==> src/rtl/nx_stream_combiner.sv <==
// nx_stream_combiner: merges the bypass (through-traffic) and emit (local)
// message streams onto four registered directional egress slots, with a
// weighted round-robin that only engages when both sources contend for the
// same free slot in the same cycle.

package nx_pkg;
    typedef enum logic [1:0] {
        NX_NORTH = 2'd0,
        NX_EAST  = 2'd1,
        NX_SOUTH = 2'd2,
        NX_WEST  = 2'd3
    } nx_direction_t;

    typedef struct packed {
        logic [7:0]  hdr;
        logic [23:0] payload;
    } nx_message_t;
endpackage

// Single-entry egress holding slot: load wins over drain, data holds otherwise.
module nx_combiner_slot
    import nx_pkg::*;
(
    input  logic        clk_i,
    input  logic        rst_i,
    input  logic        load_i,
    input  nx_message_t load_data_i,
    input  logic        drain_i,
    output logic        valid_o,
    output nx_message_t data_o
);
    logic        valid_q, valid_d;
    nx_message_t data_q, data_d;

    // Next state: a load replaces the entry (no bubble on drain+load).
    always_comb begin
        valid_d = valid_q;
        data_d  = data_q;
        if (load_i) begin
            valid_d = 1'b1;
            data_d  = load_data_i;
        end else if (drain_i) begin
            valid_d = 1'b0;
        end
    end

    // Slot registers; reset discards any held message.
    always_ff @(posedge clk_i) begin
        if (rst_i) begin
            valid_q <= 1'b0;
            data_q  <= '0;
        end else begin
            valid_q <= valid_d;
            data_q  <= data_d;
        end
    end

    assign valid_o = valid_q;
    assign data_o  = data_q;
endmodule

module nx_stream_combiner
    import nx_pkg::*;
#(
    parameter int unsigned BYPASS_WEIGHT = 1,
    parameter int unsigned EMIT_WEIGHT   = 1
) (
    input  logic          clk_i,
    input  logic          rst_i,
    input  nx_message_t   bypass_data_i,
    input  nx_direction_t bypass_dir_i,
    input  logic          bypass_valid_i,
    output logic          bypass_ready_o,
    input  nx_message_t   emit_data_i,
    input  nx_direction_t emit_dir_i,
    input  logic          emit_valid_i,
    output logic          emit_ready_o,
    output nx_message_t   north_data_o,
    output logic          north_valid_o,
    input  logic          north_ready_i,
    output nx_message_t   east_data_o,
    output logic          east_valid_o,
    input  logic          east_ready_i,
    output nx_message_t   south_data_o,
    output logic          south_valid_o,
    input  logic          south_ready_i,
    output nx_message_t   west_data_o,
    output logic          west_valid_o,
    input  logic          west_ready_i,
    output logic          idle_o
);
    localparam int NUM_DIRS = 4;
    localparam logic [3:0] BW = 4'(BYPASS_WEIGHT);
    localparam logic [3:0] EW = 4'(EMIT_WEIGHT);

    logic [NUM_DIRS-1:0] egress_rdy;
    logic [NUM_DIRS-1:0] valid_q;
    logic [NUM_DIRS-1:0] slot_free;
    nx_message_t         data_q [NUM_DIRS];

    logic       owner_q, owner_d;   // 0 = bypass, 1 = emit
    logic [3:0] cnt_q, cnt_d;
    logic [3:0] cnt_inc;
    logic       contest;
    logic       gnt_b, gnt_e;

    assign egress_rdy = {west_ready_i, south_ready_i, east_ready_i, north_ready_i};
    assign slot_free  = ~valid_q | egress_rdy;

    // Contention only matters when the shared target slot could actually load.
    assign contest = bypass_valid_i && emit_valid_i &&
                     (bypass_dir_i == emit_dir_i) && slot_free[bypass_dir_i];

    assign bypass_ready_o = slot_free[bypass_dir_i] && !(contest && owner_q);
    assign emit_ready_o   = slot_free[emit_dir_i]   && !(contest && !owner_q);

    assign gnt_b = bypass_valid_i && bypass_ready_o;
    assign gnt_e = emit_valid_i && emit_ready_o;

    // Arbiter next state: only contested cycles advance the weight counter.
    always_comb begin
        owner_d = owner_q;
        cnt_d   = cnt_q;
        cnt_inc = cnt_q + 4'd1;
        if (contest) begin
            if (cnt_inc == (owner_q ? EW : BW)) begin
                owner_d = ~owner_q;
                cnt_d   = 4'd0;
            end else begin
                cnt_d = cnt_inc;
            end
        end
    end

    // Arbiter registers.
    always_ff @(posedge clk_i) begin
        if (rst_i) begin
            owner_q <= 1'b0;
            cnt_q   <= 4'd0;
        end else begin
            owner_q <= owner_d;
            cnt_q   <= cnt_d;
        end
    end

    // One holding slot per direction; at most one source is granted per slot.
    for (genvar d = 0; d < NUM_DIRS; d++) begin : g_slot
        logic hit_b, hit_e;
        assign hit_b = gnt_b && (bypass_dir_i == nx_direction_t'(d));
        assign hit_e = gnt_e && (emit_dir_i == nx_direction_t'(d));

        nx_combiner_slot u_slot (
            .clk_i       (clk_i),
            .rst_i       (rst_i),
            .load_i      (hit_b || hit_e),
            .load_data_i (hit_b ? bypass_data_i : emit_data_i),
            .drain_i     (egress_rdy[d]),
            .valid_o     (valid_q[d]),
            .data_o      (data_q[d])
        );
    end

    assign north_valid_o = valid_q[0];
    assign east_valid_o  = valid_q[1];
    assign south_valid_o = valid_q[2];
    assign west_valid_o  = valid_q[3];
    assign north_data_o  = data_q[0];
    assign east_data_o   = data_q[1];
    assign south_data_o  = data_q[2];
    assign west_data_o   = data_q[3];

    assign idle_o = (valid_q == '0) && !bypass_valid_i && !emit_valid_i;
endmodule
==> config.mk <==
export PLATFORM = ihp-sg13g2
export DESIGN_NAME = nx_stream_combiner
export DESIGN_NICKNAME = d
export VERILOG_FILES = /design/src/rtl/nx_stream_combiner.sv
export SDC_FILE = /design/constraint.sdc
export NUM_CORES = 1
export LEC_CHECK = 0
export ABC_CLOCK_PERIOD_IN_PS = 3850
export BUFFER_PORTS_ARGS = -buffer_cell sg13g2_buf_4
export CAP_MARGIN = 20
export CORE_UTILIZATION = 59
export DETAILED_ROUTE_END_ITERATION = 16
export HOLD_SLACK_MARGIN = 0.12
export PLACE_DENSITY_LB_ADDON = 0.05
export SLEW_MARGIN = 10
export SYNTH_ARGS = -nofsm -noshare
export SYNTH_HDL_FRONTEND = slang
export SYNTH_HIERARCHICAL = 1
export SYNTH_SLANG_ARGS = --single-unit
==> constraint.sdc <==
create_clock -name clk_i -period 3.85 [get_ports clk_i]
set_input_delay 0.1925 -clock clk_i [delete_from_list [all_inputs] [get_ports clk_i]]
set_output_delay 0.1925 -clock clk_i [all_outputs]
set_load 0.01 [all_outputs]
==> flow_metrics.py, run 1 <==
metrics = {
    "outcome": {
        "status": "complete, but fails checks",
        "violations": "max-fanout violations",
    },
    "worst_setup_path": {
        "slowest_delay_ns": 0.38,
        "path_common_cell": "buf_1",
        "cp-startpoint": "east_ready_i",
        "crit_family": "buffers and inverters",
        "reg2reg_from": "g_slot[1].u_slot/valid_o$_SDFFE_PP0P_",
        "crit_path_end_kind": "flop",
        "cp.buffers_inverters": 6,
        "crit_slowest_cell": "dlygate4sd3_1",
        "cp.required_ns": 4.09,
        "path_class": "in -> reg",
        "start_kind": "primary input",
        "cp_cell_sequence": "dlygate4sd3_1 -> buf_4 -> nor2b_1 -> mux4_1 -> buf_1 -> nor4_2 -> buf_1 -> buf_1 -> mux2_1 -> dlygate4sd3_1 -> nand2_1 -> a21oi_2",
        "worst_ep_arrival_time_ns": 2.79,
        "crit_fanout": 8,
    },
    "power": {
        "p_sw_mw": 0.795,
        "p_seq_frac": 0.472,
        "comb_power_share": 0.122,
        "internal-power_mw": 3.56,
        "powerDensity_nw_per_um2": 207,
        "switching_share": 0.183,
        "irDropWorstVdd_mv": 1.89,
        "power_frac_clock": 0.406,
        "finalPower_mw": 4.36,
        "cellLeakagePower_nw": 434,
    },
    "sta": {
        "slew_violations": 0,
        "timing.fmax_mhz": 392,
        "relSlewSlack": 0.843,
        "setup_viol": 0,
        "fin_worst_skew_ns": 0.00558,
        "hold_viol": 0,
        "tightest_slew_ns": 0.393,
        "rsz0062_at_grt": "no",
        "setup_tns_ns": 0,
        "whs_ns": 0.133,
        "drv_fanout": 1,
        "period_share": 0.662,
        "period_minus_slack_ns": 2.55,
    },
    "synthesis": {
        "ys_seq_area_frac": 0.447,
        "yosys.cell_types.count": 29,
        "synth-seq-cells": 137,
        "netlist.area_leader.share": 0.447,
        "yosysWarnings": 7,
        "synth_cells": 790,
        "yosysMostFrequentCell": "nand2b_1",
        "ys_top_cells_by_area": "dfrbpq_1 45%, mux2_1 14%, nand2b_1 8.3%, a21oi_2 7.7%, nand2_1 6.3%",
        "synth_commonest_cells": "138 x nand2b_1, 137 x dfrbpq_1, 131 x nand2_1",
        "avgSynthCellArea_um2": 19.0,
        "synth_area_um2": 15000,
        "synth_flop_cell": "dfrbpq_1",
        "netlist.top_cell.by_area": "dfrbpq_1",
    },
    "grt": {
        "grt_max_degree": 17,
        "grt_pass1_wl_um": 53900,
        "grt_pass1_vias": 7392,
        "grt_usage": 0.123,
        "antenna_found_initial": 0,
        "grt_overflow": 0,
    },
    "routing": {
        "metal2_length_um": 19000,
        "drt_first_pass_iters": 4,
        "wl_metal4_um": 1070,
        "drc": 0,
        "antenna_left": 0,
        "wl_metal3_um": 14700,
        "wl_per_cell_um": 27.0,
        "vias": 6946,
        "drt-total-wl_um": 34800,
        "via_per_inst": 5.40,
        "dr.first_iter.drc_count": 358,
    },
    "clock_tree": {
        "cts_sinks": 137,
        "clock_latency_ns": 0.37,
        "cts_tree": "done",
        "clk_pin_slew_ns": 0.03,
        "cts-htree-levels": 5,
        "clockBufferDepth": 3,
        "post_cts.repair.setup_buffers": 0,
        "cts_root_buf": "buf_8",
        "cts_buffers": 49,
    },
    "floorplan": {
        "die_x_um": 195,
        "n_tap_cell": 0,
        "core_area_um2": 24600,
        "num_rows": 41,
        "die_area_um2": 37800,
        "start_util": 0.610,
        "die_h_um": 195,
        "pin_count": 211,
    },
    "placement": {
        "gp_congestion": 0.565,
        "dp_hpwl_um": 24800,
        "portBuffers": 210,
    },
    "layout": {
        "syn_to_final_growth_pct": 40.1,
        "fillers": 823,
        "drive_gt1_frac": 0.277,
        "diodes": 0,
        "finalNetCount": 1356,
        "regArea_um2": 6710,
        "multi_input_area_um2": 6830,
    },
    "hold_path": {
        "worstHoldStart": "bypass_data_i[11]",
        "hold_path.class": "in -> reg",
    },
    "flow_run": {
        "cap_violations": 0,
    },
}
==> placed cells by master, fill, tap and decap left out, types with 3 or more instances in the layout <==
master         count
buf_8             33
nor3_1             4
inv_1             18
nor4_2             5
a21o_1             4
mux2_2            12
a21oi_1           53
mux2_1           120
tiehi            137
buf_16            16
buf_1             78
a21oi_2           80
dfrbpq_1         137
dlygate4sd3_1     79
nor2_1             8
nor2b_1            8
nand2_1          131
a22oi_1            3
nand2b_1         138
buf_4            210
==> stage by stage <==
stage / instances / instance area, um2 / util / worst slack (ns)
2_1_floorplan: 922 / 16000 / - / 2.21
3_3_place_gp: 1150 / 18200 / 0.739 / 1.66
3_5_place_dp: 1150 / 18200 / 0.739 / 1.56
4_1_cts: 1286 / 21000 / 0.854 / 1.40
5_1_grt: 1287 / 21000 / 0.855 / 1.16
6_report: 1287 / 21000 / 0.855 / 1.30
==> area by class of cell <==
class                      instances  area share
clock buffer                      49      0.0715
tie                              137      0.0472
inverter                           9     0.00233
clock inverter                     9     0.00233
multi-input combinational        579       0.325
sequential                       137       0.319
timing repair buffer             367       0.233
==> per-layer routing <==
layer,share of wire,vias to the layer above,global-route usage
Metal4,0.031,3,0.00220
Metal3,0.42,146,0.184
Metal5,0.00052,-,0
Metal1,-,3625,-
Metal2,0.55,3172,0.321
==> logic make-up (layout without fill, tap and decap cells) <==
| kind of cell | count (synthesis) | count (layout) | synth area share |
|---|---|---|---|
| AND/OR/NAND/NOR | 301 | 301 | 0.171 |
| XOR/XNOR | 2 | 2 | 0.00193 |
| multiplexers | 134 | 134 | 0.166 |
| flip-flops | 137 | 137 | 0.447 |
| buffers and inverters | 69 | 434 | 0.0957 |
| AO/OA/AOI/OAI | 142 | 142 | 0.116 |
| other | 5 | 137 | 0.00242 |
==> power by group through the flow <==
stage | Combinational [mW] | Clock [mW] | Sequential (mW)
after floorplan | 0.313 | 0 | 2.07
after CTS | 0.520 | 1.77 | 2.06
final | 0.531 | 1.77 | 2.06
after global placement | 0.455 | 0 | 2.07
after detailed placement | 0.460 | 0 | 2.07
after global routing | 0.570 | 1.85 | 2.06
==> final timing paths <==
path              cells past startpoint  slack, ns                                       end
setup reg to reg                     10       1.31  g_slot[3].u_slot/data_o[18]$_SDFFE_PP0P_
hold / removal                        4       0.13  g_slot[3].u_slot/data_o[11]$_SDFFE_PP0P_
hold reg to reg                       2       0.31  g_slot[0].u_slot/data_o[25]$_SDFFE_PP0P_
setup / recovery                     12       1.30  g_slot[3].u_slot/data_o[18]$_SDFFE_PP0P_
==> worst reg2reg max path: cells and delay by family (launching register included) <==
kind,cells,stage delay (ns)
buffers and inverters,4,1.18
and+or+nand+nor,3,0.52
muxes,2,0.44
DFF,1,0.21
AOI/OAI and AO/OA,1,0.06
==> flip-flops by register name (all words and copies together), names as in the netlist <==
| name | count |
|---|---|
| g_slot.u_slot/data_o | 128 |
| owner_q | 1 |
| g_slot.u_slot/valid_o | 4 |
| cnt_q | 4 |
==> what timing repair did <==
item / in CTS / in global routing
hold buffers: 78 / 1
hold endpoints to repair: 63 / 1
gates resized for setup: 0 / 0
No activity file was read; power rests on OpenSTA's default activity.
==> run 2, diff against run 1 <==
--- a/config.mk
+++ b/config.mk
@@ -5,10 +5,10 @@
 export SDC_FILE = /design/constraint.sdc
 export NUM_CORES = 1
 export LEC_CHECK = 0
-export ABC_CLOCK_PERIOD_IN_PS = 3850
+export ABC_CLOCK_PERIOD_IN_PS = 2400
 export BUFFER_PORTS_ARGS = -buffer_cell sg13g2_buf_4
 export CAP_MARGIN = 20
-export CORE_UTILIZATION = 59
+export CORE_UTILIZATION = 56
 export DETAILED_ROUTE_END_ITERATION = 16
 export HOLD_SLACK_MARGIN = 0.12
 export PLACE_DENSITY_LB_ADDON = 0.05
==> constraint.sdc (replaced) <==
create_clock -name clk_i -period 2.4 [get_ports clk_i]
set_input_delay 0.12 -clock clk_i [delete_from_list [all_inputs] [get_ports clk_i]]
set_output_delay 0.12 -clock clk_i [all_outputs]
set_load 0.01 [all_outputs]
==> run 2 against run 1 <==
The flow still finishes with violations (max-fanout violations); critical path type is now reg -> reg; die area up 4.4%; setup slack worse by 1.2 ns; hold slack better by 0.046 ns; largest power group unchanged; sequential cell count unchanged.
==> flow_metrics.py, run 2 (synthesis gave the netlist of run 1 again) <==
metrics = {
    "layout": {
        "finalNonFillerCells": 1325,
        "diodes": 0,
        "largest_register_ffs": 128,
        "syn_to_final_growth_pct": 43.6,
        "drive_gt1_frac": 0.274,
        "stdcell_area_um2": 21600,
        "final_cell_mix": "212 x buf_4, 138 x nand2b_1, 137 x dfrbpq_1, 137 x tiehi, 131 x nand2_1",
        "post-route-util": 0.832,
        "finalNetCount": 1394,
        "layout_commonest_cell": "buf_4",
    },
    "sta": {
        "fin_worst_skew_ns": 0.00897,
        "setup_tns_ns": 0,
        "tightest_slew_ns": 0.406,
        "rsz0062_at_grt": "no",
        "drv_fanout": 1,
        "setup_viol": 0,
        "slew_violations": 0,
        "hold_viol": 0,
        "relSlewSlack": 0.838,
        "period_minus_slack_ns": 2.28,
        "postLayoutSetupSlackWorst_ns": 0.115,
        "period_share": 0.952,
        "whs_ns": 0.179,
        "timing.fmax_mhz": 438,
    },
    "power": {
        "power_frac_clock": 0.406,
        "irDropWorstVdd_mv": 6.71,
        "finalPower_mw": 7.05,
        "switching_share": 0.185,
        "powerDensity_nw_per_um2": 327,
        "cellLeakagePower_nw": 486,
        "internal-power_mw": 5.74,
        "p_sw_mw": 1.31,
        "p_seq_frac": 0.468,
        "comb_power_share": 0.126,
    },
    "worst_setup_path": {
        "path_class": "reg -> reg",
        "cp.buffers_inverters": 3,
        "crit_family": "buffers and inverters",
        "slowest_delay_ns": 0.38,
        "start_kind": "flop",
        "cp_cell_sequence": "nor2b_1 -> mux4_1 -> nor4_2 -> buf_4 -> buf_1 -> mux2_1 -> dlygate4sd3_1 -> nand2_1 -> a21oi_2",
        "crit_path_end_kind": "flop",
        "worst_ep_arrival_time_ns": 2.52,
        "crit_slowest_cell": "dlygate4sd3_1",
        "cp.required_ns": 2.64,
        "crit_fanout": 8,
    },
    "routing": {
        "wl_per_cell_um": 27.0,
        "antenna_left": 0,
        "vias": 7088,
        "drc": 0,
        "drt-total-wl_um": 35700,
        "via_per_inst": 5.35,
        "drt_first_pass_iters": 7,
        "dr.first_iter.drc_count": 449,
    },
    "floorplan": {
        "start_util": 0.580,
        "core_area_um2": 25900,
        "num_rows": 42,
        "pin_count": 211,
        "die_h_um": 199,
        "n_tap_cell": 0,
        "die_x_um": 199,
        "die_area_um2": 39500,
    },
    "placement": {
        "placed_cells": 1165,
        "portBuffers": 210,
        "placed_area_um2": 18400,
        "dp_hpwl_um": 25400,
        "gp_congestion": 0.562,
        "pre_cts_ws_ns": 0.540,
    },
    "outcome": {
        "status": "complete, but fails checks",
        "violations": "max-fanout violations",
    },
    "clock_tree": {
        "cts_root_buf": "buf_8",
        "clockBufferDepth": 3,
        "clock_latency_ns": 0.37,
        "cts-htree-levels": 5,
        "clk_pin_slew_ns": 0.03,
        "cts_sinks": 137,
        "cts_buffers": 49,
        "cts_resized": 0,
        "cts_tree": "done",
    },
    "flow_run": {
        "cap_violations": 0,
    },
    "grt": {
        "grt_max_degree": 17,
        "grt_pass1_vias": 7492,
        "grt_usage": 0.120,
        "grt_pass1_wl_um": 54300,
        "grt_overflow": 0,
        "antenna_found_initial": 0,
    },
    "hold_path": {
        "hold_path.class": "in -> reg",
    },
}
==> run 2: power by group through the flow <==
stage	combinational [mW]	clock, mW	sequential [mW]
floorplan	0.503	0	3.33
detailed placement	0.752	0	3.32
finish	0.889	2.86	3.30
CTS	0.873	2.86	3.30
global placement	0.743	0	3.32
global route	0.954	2.98	3.31
==> run 2: layout make-up <==
| cell class | instances | area [um2] |
|---|---|---|
| repair buffers | 405 | 5430 |
| inverters | 9 | 49.0 |
| clock inverters | 9 | 49.0 |
| fillers | 931 | 4340 |
| multi-input cells | 579 | 6830 |
| clock buffers | 49 | 1500 |
| tie cells | 137 | 994 |
| flip-flops and latches | 137 | 6710 |
==> run 2: repair_timing <==
item                                   CTS  global route
hold buffers                           102             0
setup buffers                            0             0
endpoints found under the hold margin  133             0
==> run 2: layer usage <==
metal | vias to the layer above | part of all wire | global-route usage | wire, um
Metal5 | - | 0 | 0 | 0
Metal4 | 0 | 0.027 | 0.00224 | 960
Metal3 | 162 | 0.43 | 0.186 | 15400
Metal2 | 3232 | 0.54 | 0.306 | 19400
Metal1 | 3694 | - | - | -
==> run 2: worst reg2reg max path, stage by stage, from the launching register on <==
cell and delay [ns]:
dfrbpq_1 0.22, nor2b_1 0.10, mux4_1 0.26, nor4_2 0.37, buf_4 0.25, buf_1 0.23, mux2_1 0.22, dlygate4sd3_1 0.38
nand2_1 0.07, a21oi_2 0.06
==> run 2: final timing paths <==
path / start / endpoint / slack [ns] / cells past startpoint
worst max-delay path: g_slot[1].u_slot/valid_o$_SDFFE_PP0P_ / g_slot[1].u_slot/data_o[12]$_SDFFE_PP0P_ / 0.12 / 9
worst min-delay path: bypass_dir_i[1] / cnt_q[0]$_SDFFE_PP0P_ / 0.18 / 4
worst max register to register: g_slot[1].u_slot/valid_o$_SDFFE_PP0P_ / g_slot[1].u_slot/data_o[12]$_SDFFE_PP0P_ / 0.12 / 9
worst min register to register: g_slot[0].u_slot/data_o[21]$_SDFFE_PP0P_ / g_slot[0].u_slot/data_o[21]$_SDFFE_PP0P_ / 0.31 / 2
==> run 3, diff against run 2 <==
--- a/config.mk
+++ b/config.mk
@@ -5,10 +5,11 @@
 export SDC_FILE = /design/constraint.sdc
 export NUM_CORES = 1
 export LEC_CHECK = 0
+export ABC_AREA = 1
 export ABC_CLOCK_PERIOD_IN_PS = 2400
 export BUFFER_PORTS_ARGS = -buffer_cell sg13g2_buf_4
 export CAP_MARGIN = 20
-export CORE_UTILIZATION = 56
+export CORE_UTILIZATION = 58
 export DETAILED_ROUTE_END_ITERATION = 16
 export HOLD_SLACK_MARGIN = 0.12
 export PLACE_DENSITY_LB_ADDON = 0.05
==> run 3 against run 2 <==
Total power grew 5.0%; final area grew 9.8%; clock power is essentially flat; the flow still finishes with violations (max-fanout violations); critical path depth grew 6; non-clock buffer count grew 34; utilization shrank 5.9 points; largest power group unchanged; cell count grew 24%; sequential power grew 3%; sequential share of layout area shrank 2.8 points; sequential cell count is the same.
==> flow_metrics.py, run 3 <==
metrics = {
    "outcome": {
        "status": "complete, but fails checks",
        "violations": "max-fanout violations",
    },
    "synthesis": {
        "netlist.top_cell.by_area": "dfrbpq_1",
        "yosysMostFrequentCell": "nand2_1",
        "netlist.area_leader.share": 0.371,
        "yosysWarnings": 7,
        "avgSynthCellArea_um2": 16.5,
        "synth_cells": 1100,
        "synth-seq-cells": 137,
        "ys_top_cells_by_area": "dfrbpq_1 37%, nor2_2 15%, nor3_2 11%, nand2_1 11%, buf_16 9.8%",
        "ys_seq_area_frac": 0.371,
        "synth_flop_cell": "dfrbpq_1",
        "synth_area_um2": 18100,
        "synth_commonest_cells": "269 x nand2_1, 243 x nor2_2, 137 x dfrbpq_1",
        "yosys.cell_types.count": 29,
    },
    "routing": {
        "drt_first_pass_iters": 5,
        "antenna_left": 0,
        "wl_per_cell_um": 26.0,
        "via_per_inst": 5.41,
        "drc": 0,
        "drt-total-wl_um": 42700,
        "dr.first_iter.drc_count": 435,
        "vias": 8887,
    },
    "sta": {
        "timing.fmax_mhz": 457,
        "drv_fanout": 1,
        "hold_viol": 0,
        "rsz0062_at_grt": "no",
        "setup_tns_ns": 0,
        "period_share": 0.911,
        "tightest_slew_ns": 0.596,
        "relSlewSlack": 0.762,
        "slew_violations": 0,
        "period_minus_slack_ns": 2.19,
        "setup_viol": 0,
        "fin_worst_skew_ns": 0.00798,
    },
    "worst_setup_path": {
        "reg2reg_depth": 15,
        "path_class": "reg -> reg",
        "r2r_setup_slack_ns": 0.21,
        "crit_fanout": 8,
        "crit_path_end_kind": "flop",
        "cp.required_ns": 2.64,
        "worstReg2RegEnd": "g_slot[3].u_slot/data_o[17]$_SDFFE_PP0P_",
        "reg2reg_from": "g_slot[1].u_slot/valid_o$_SDFFE_PP0P_",
        "start_kind": "flop",
        "worst_ep_arrival_time_ns": 2.43,
    },
    "floorplan": {
        "start_util": 0.591,
        "die_area_um2": 44800,
        "num_rows": 46,
        "die_h_um": 212,
        "core_area_um2": 30600,
        "n_tap_cell": 0,
        "pin_count": 211,
        "die_x_um": 212,
    },
    "grt": {
        "grt_usage": 0.128,
        "grt_max_degree": 17,
        "grt_pass1_vias": 9008,
        "grt_pass1_wl_um": 65500,
        "grt_overflow": 0,
        "antenna_found_initial": 0,
    },
    "power": {
        "powerDensity_nw_per_um2": 313,
        "p_seq_frac": 0.458,
        "cellLeakagePower_nw": 640,
        "power_frac_clock": 0.385,
        "irDropWorstVdd_mv": 6.97,
        "switching_share": 0.209,
        "p_sw_mw": 1.55,
        "internal-power_mw": 5.85,
        "comb_power_share": 0.157,
    },
    "layout": {
        "largest_register_ffs": 128,
        "finalNonFillerCells": 1642,
        "drive_gt1_frac": 0.393,
        "final_cell_mix": "269 x nand2_1, 243 x nor2_2, 210 x buf_4",
        "finalNetCount": 1711,
        "layout_commonest_cell": "nand2_1",
        "diodes": 0,
        "syn_to_final_growth_pct": 30.9,
    },
    "clock_tree": {
        "clk_pin_slew_ns": 0.03,
        "cts-htree-levels": 5,
        "cts_sinks": 137,
        "cts_buffers": 49,
        "cts_tree": "done",
        "clock_latency_ns": 0.37,
        "cts_root_buf": "buf_8",
        "clockBufferDepth": 3,
    },
    "placement": {
        "portBuffers": 210,
        "dp_hpwl_um": 32600,
        "placed_cells": 1481,
        "gp_congestion": 0.576,
    },
    "flow_run": {
        "cap_violations": 0,
    },
    "hold_path": {
        "hold_path.class": "in -> reg",
        "worstHoldStart": "bypass_valid_i",
        "hold_depth": 6,
        "whs_endpoint": "g_slot[2].u_slot/data_o[6]$_SDFFE_PP0P_",
    },
}
## run 3: changes by cell type after synthesis, sizes merged, moves of 3 or more
cell	previous run	this run
nand2b	138	4
nor2	8	277
nand2	131	278
nand3	0	130
nand4	0	8
inv	9	23
a22oi	3	0
a21o	4	0
nor4	7	2
buf	60	87
mux2	132	0
a21oi	133	5
nor3	4	132
## run 3: cell type report
cell class	count	area [um2]
Clock buffer	49	1500
Clock inverter	9	49.0
Fill cell	1333	6940
Inverter	23	256
Multi-Input combinational cell	848	8510
Sequential cell	137	6710
Tie cell	137	994
Timing Repair Buffer	439	5660
## run 3: worst max path at each step
stage	from	end	slack, ns	cells after the start
finish	g_slot[1].u_slot/valid_o$_SDFFE_PP0P_	g_slot[3].u_slot/data_o[17]$_SDFFE_PP0P_	0.21	15
global placement	bypass_dir_i[0]	g_slot[0].u_slot/data_o[17]$_SDFFE_PP0P_	0.50	10
detailed placement	g_slot[3].u_slot/valid_o$_SDFFE_PP0P_	g_slot[1].u_slot/data_o[15]$_SDFFE_PP0P_	0.45	12
floorplan	g_slot[3].u_slot/valid_o$_SDFFE_PP0P_	g_slot[2].u_slot/data_o[10]$_SDFFE_PP0P_	1.05	14
CTS	g_slot[3].u_slot/valid_o$_SDFFE_PP0P_	g_slot[0].u_slot/data_o[26]$_SDFFE_PP0P_	0.18	12
global route	g_slot[1].u_slot/valid_o$_SDFFE_PP0P_	g_slot[3].u_slot/data_o[14]$_SDFFE_PP0P_	0.02	15
## run 3: metrics by stage
stage / power (mW) / hold WS [ns] / instance area, um2 / worst slack (ns) / util
finish: 7.40 / 0.227 / 23700 / 0.214 / 0.773
global route: 7.65 / 0.246 / 23700 / 0.0215 / 0.773
CTS: 7.41 / 0.208 / 23700 / 0.178 / 0.773
detailed placement: 4.44 / 0.295 / 20500 / 0.446 / 0.668
global placement: 4.42 / 0.295 / 20500 / 0.496 / 0.668
floorplan: 4.18 / 0.173 / 19100 / 1.05 / -
## run 3: kinds of logic (layout without fill, tap and decap cells)
logic type	count (synthesis)	after routing	share of synthesized area
buffers and inverters	110	520	0.157
DFF	137	137	0.371
AOI/OAI and AO/OA	5	5	0.00251
other	5	137	0.00201
xor gates and xnor gates	3	3	0.00241
and+or+nand+nor	840	840	0.466
## run 3: per-layer routing
layer,global-route usage,up-vias,wire length (um),part of all wire
Metal5,0,-,0,0
Metal4,0.00840,0,2190,0.051
Metal3,0.176,287,16700,0.39
Metal2,0.349,4011,23800,0.56
Metal1,-,4589,-,-
## run 3: repair_timing
action | CTS | global route
setup endpoints to repair | 0 | 12
setup buffers | 0 | 2
endpoints found under the hold margin | 132 | 0
hold buffers | 102 | 0
gates resized for setup | 0 | 3
## run 3: critical path: stages, from the launching register on
cell	delay [ns]
dfrbpq_1	0.22
inv_2	0.06
nor2_1	0.12
nor2_2	0.05
nor2_1	0.11
nand2_2	0.14
nand4_1	0.09
buf_1	0.17
buf_1	0.17
buf_2	0.15
buf_2	0.15
nand2_1	0.07
nand2_1	0.04
dlygate4sd3_1	0.39
nor2_2	0.05
nor3_2	0.07
## run 3: power groups by stage
stage	clock (mW)	sequential, mW	combinational (mW)
detailed placement	0	3.41	1.02
finish	2.85	3.39	1.16
global placement	0	3.41	1.01
floorplan	0	3.42	0.760
global route	2.98	3.40	1.26
CTS	2.87	3.39	1.15
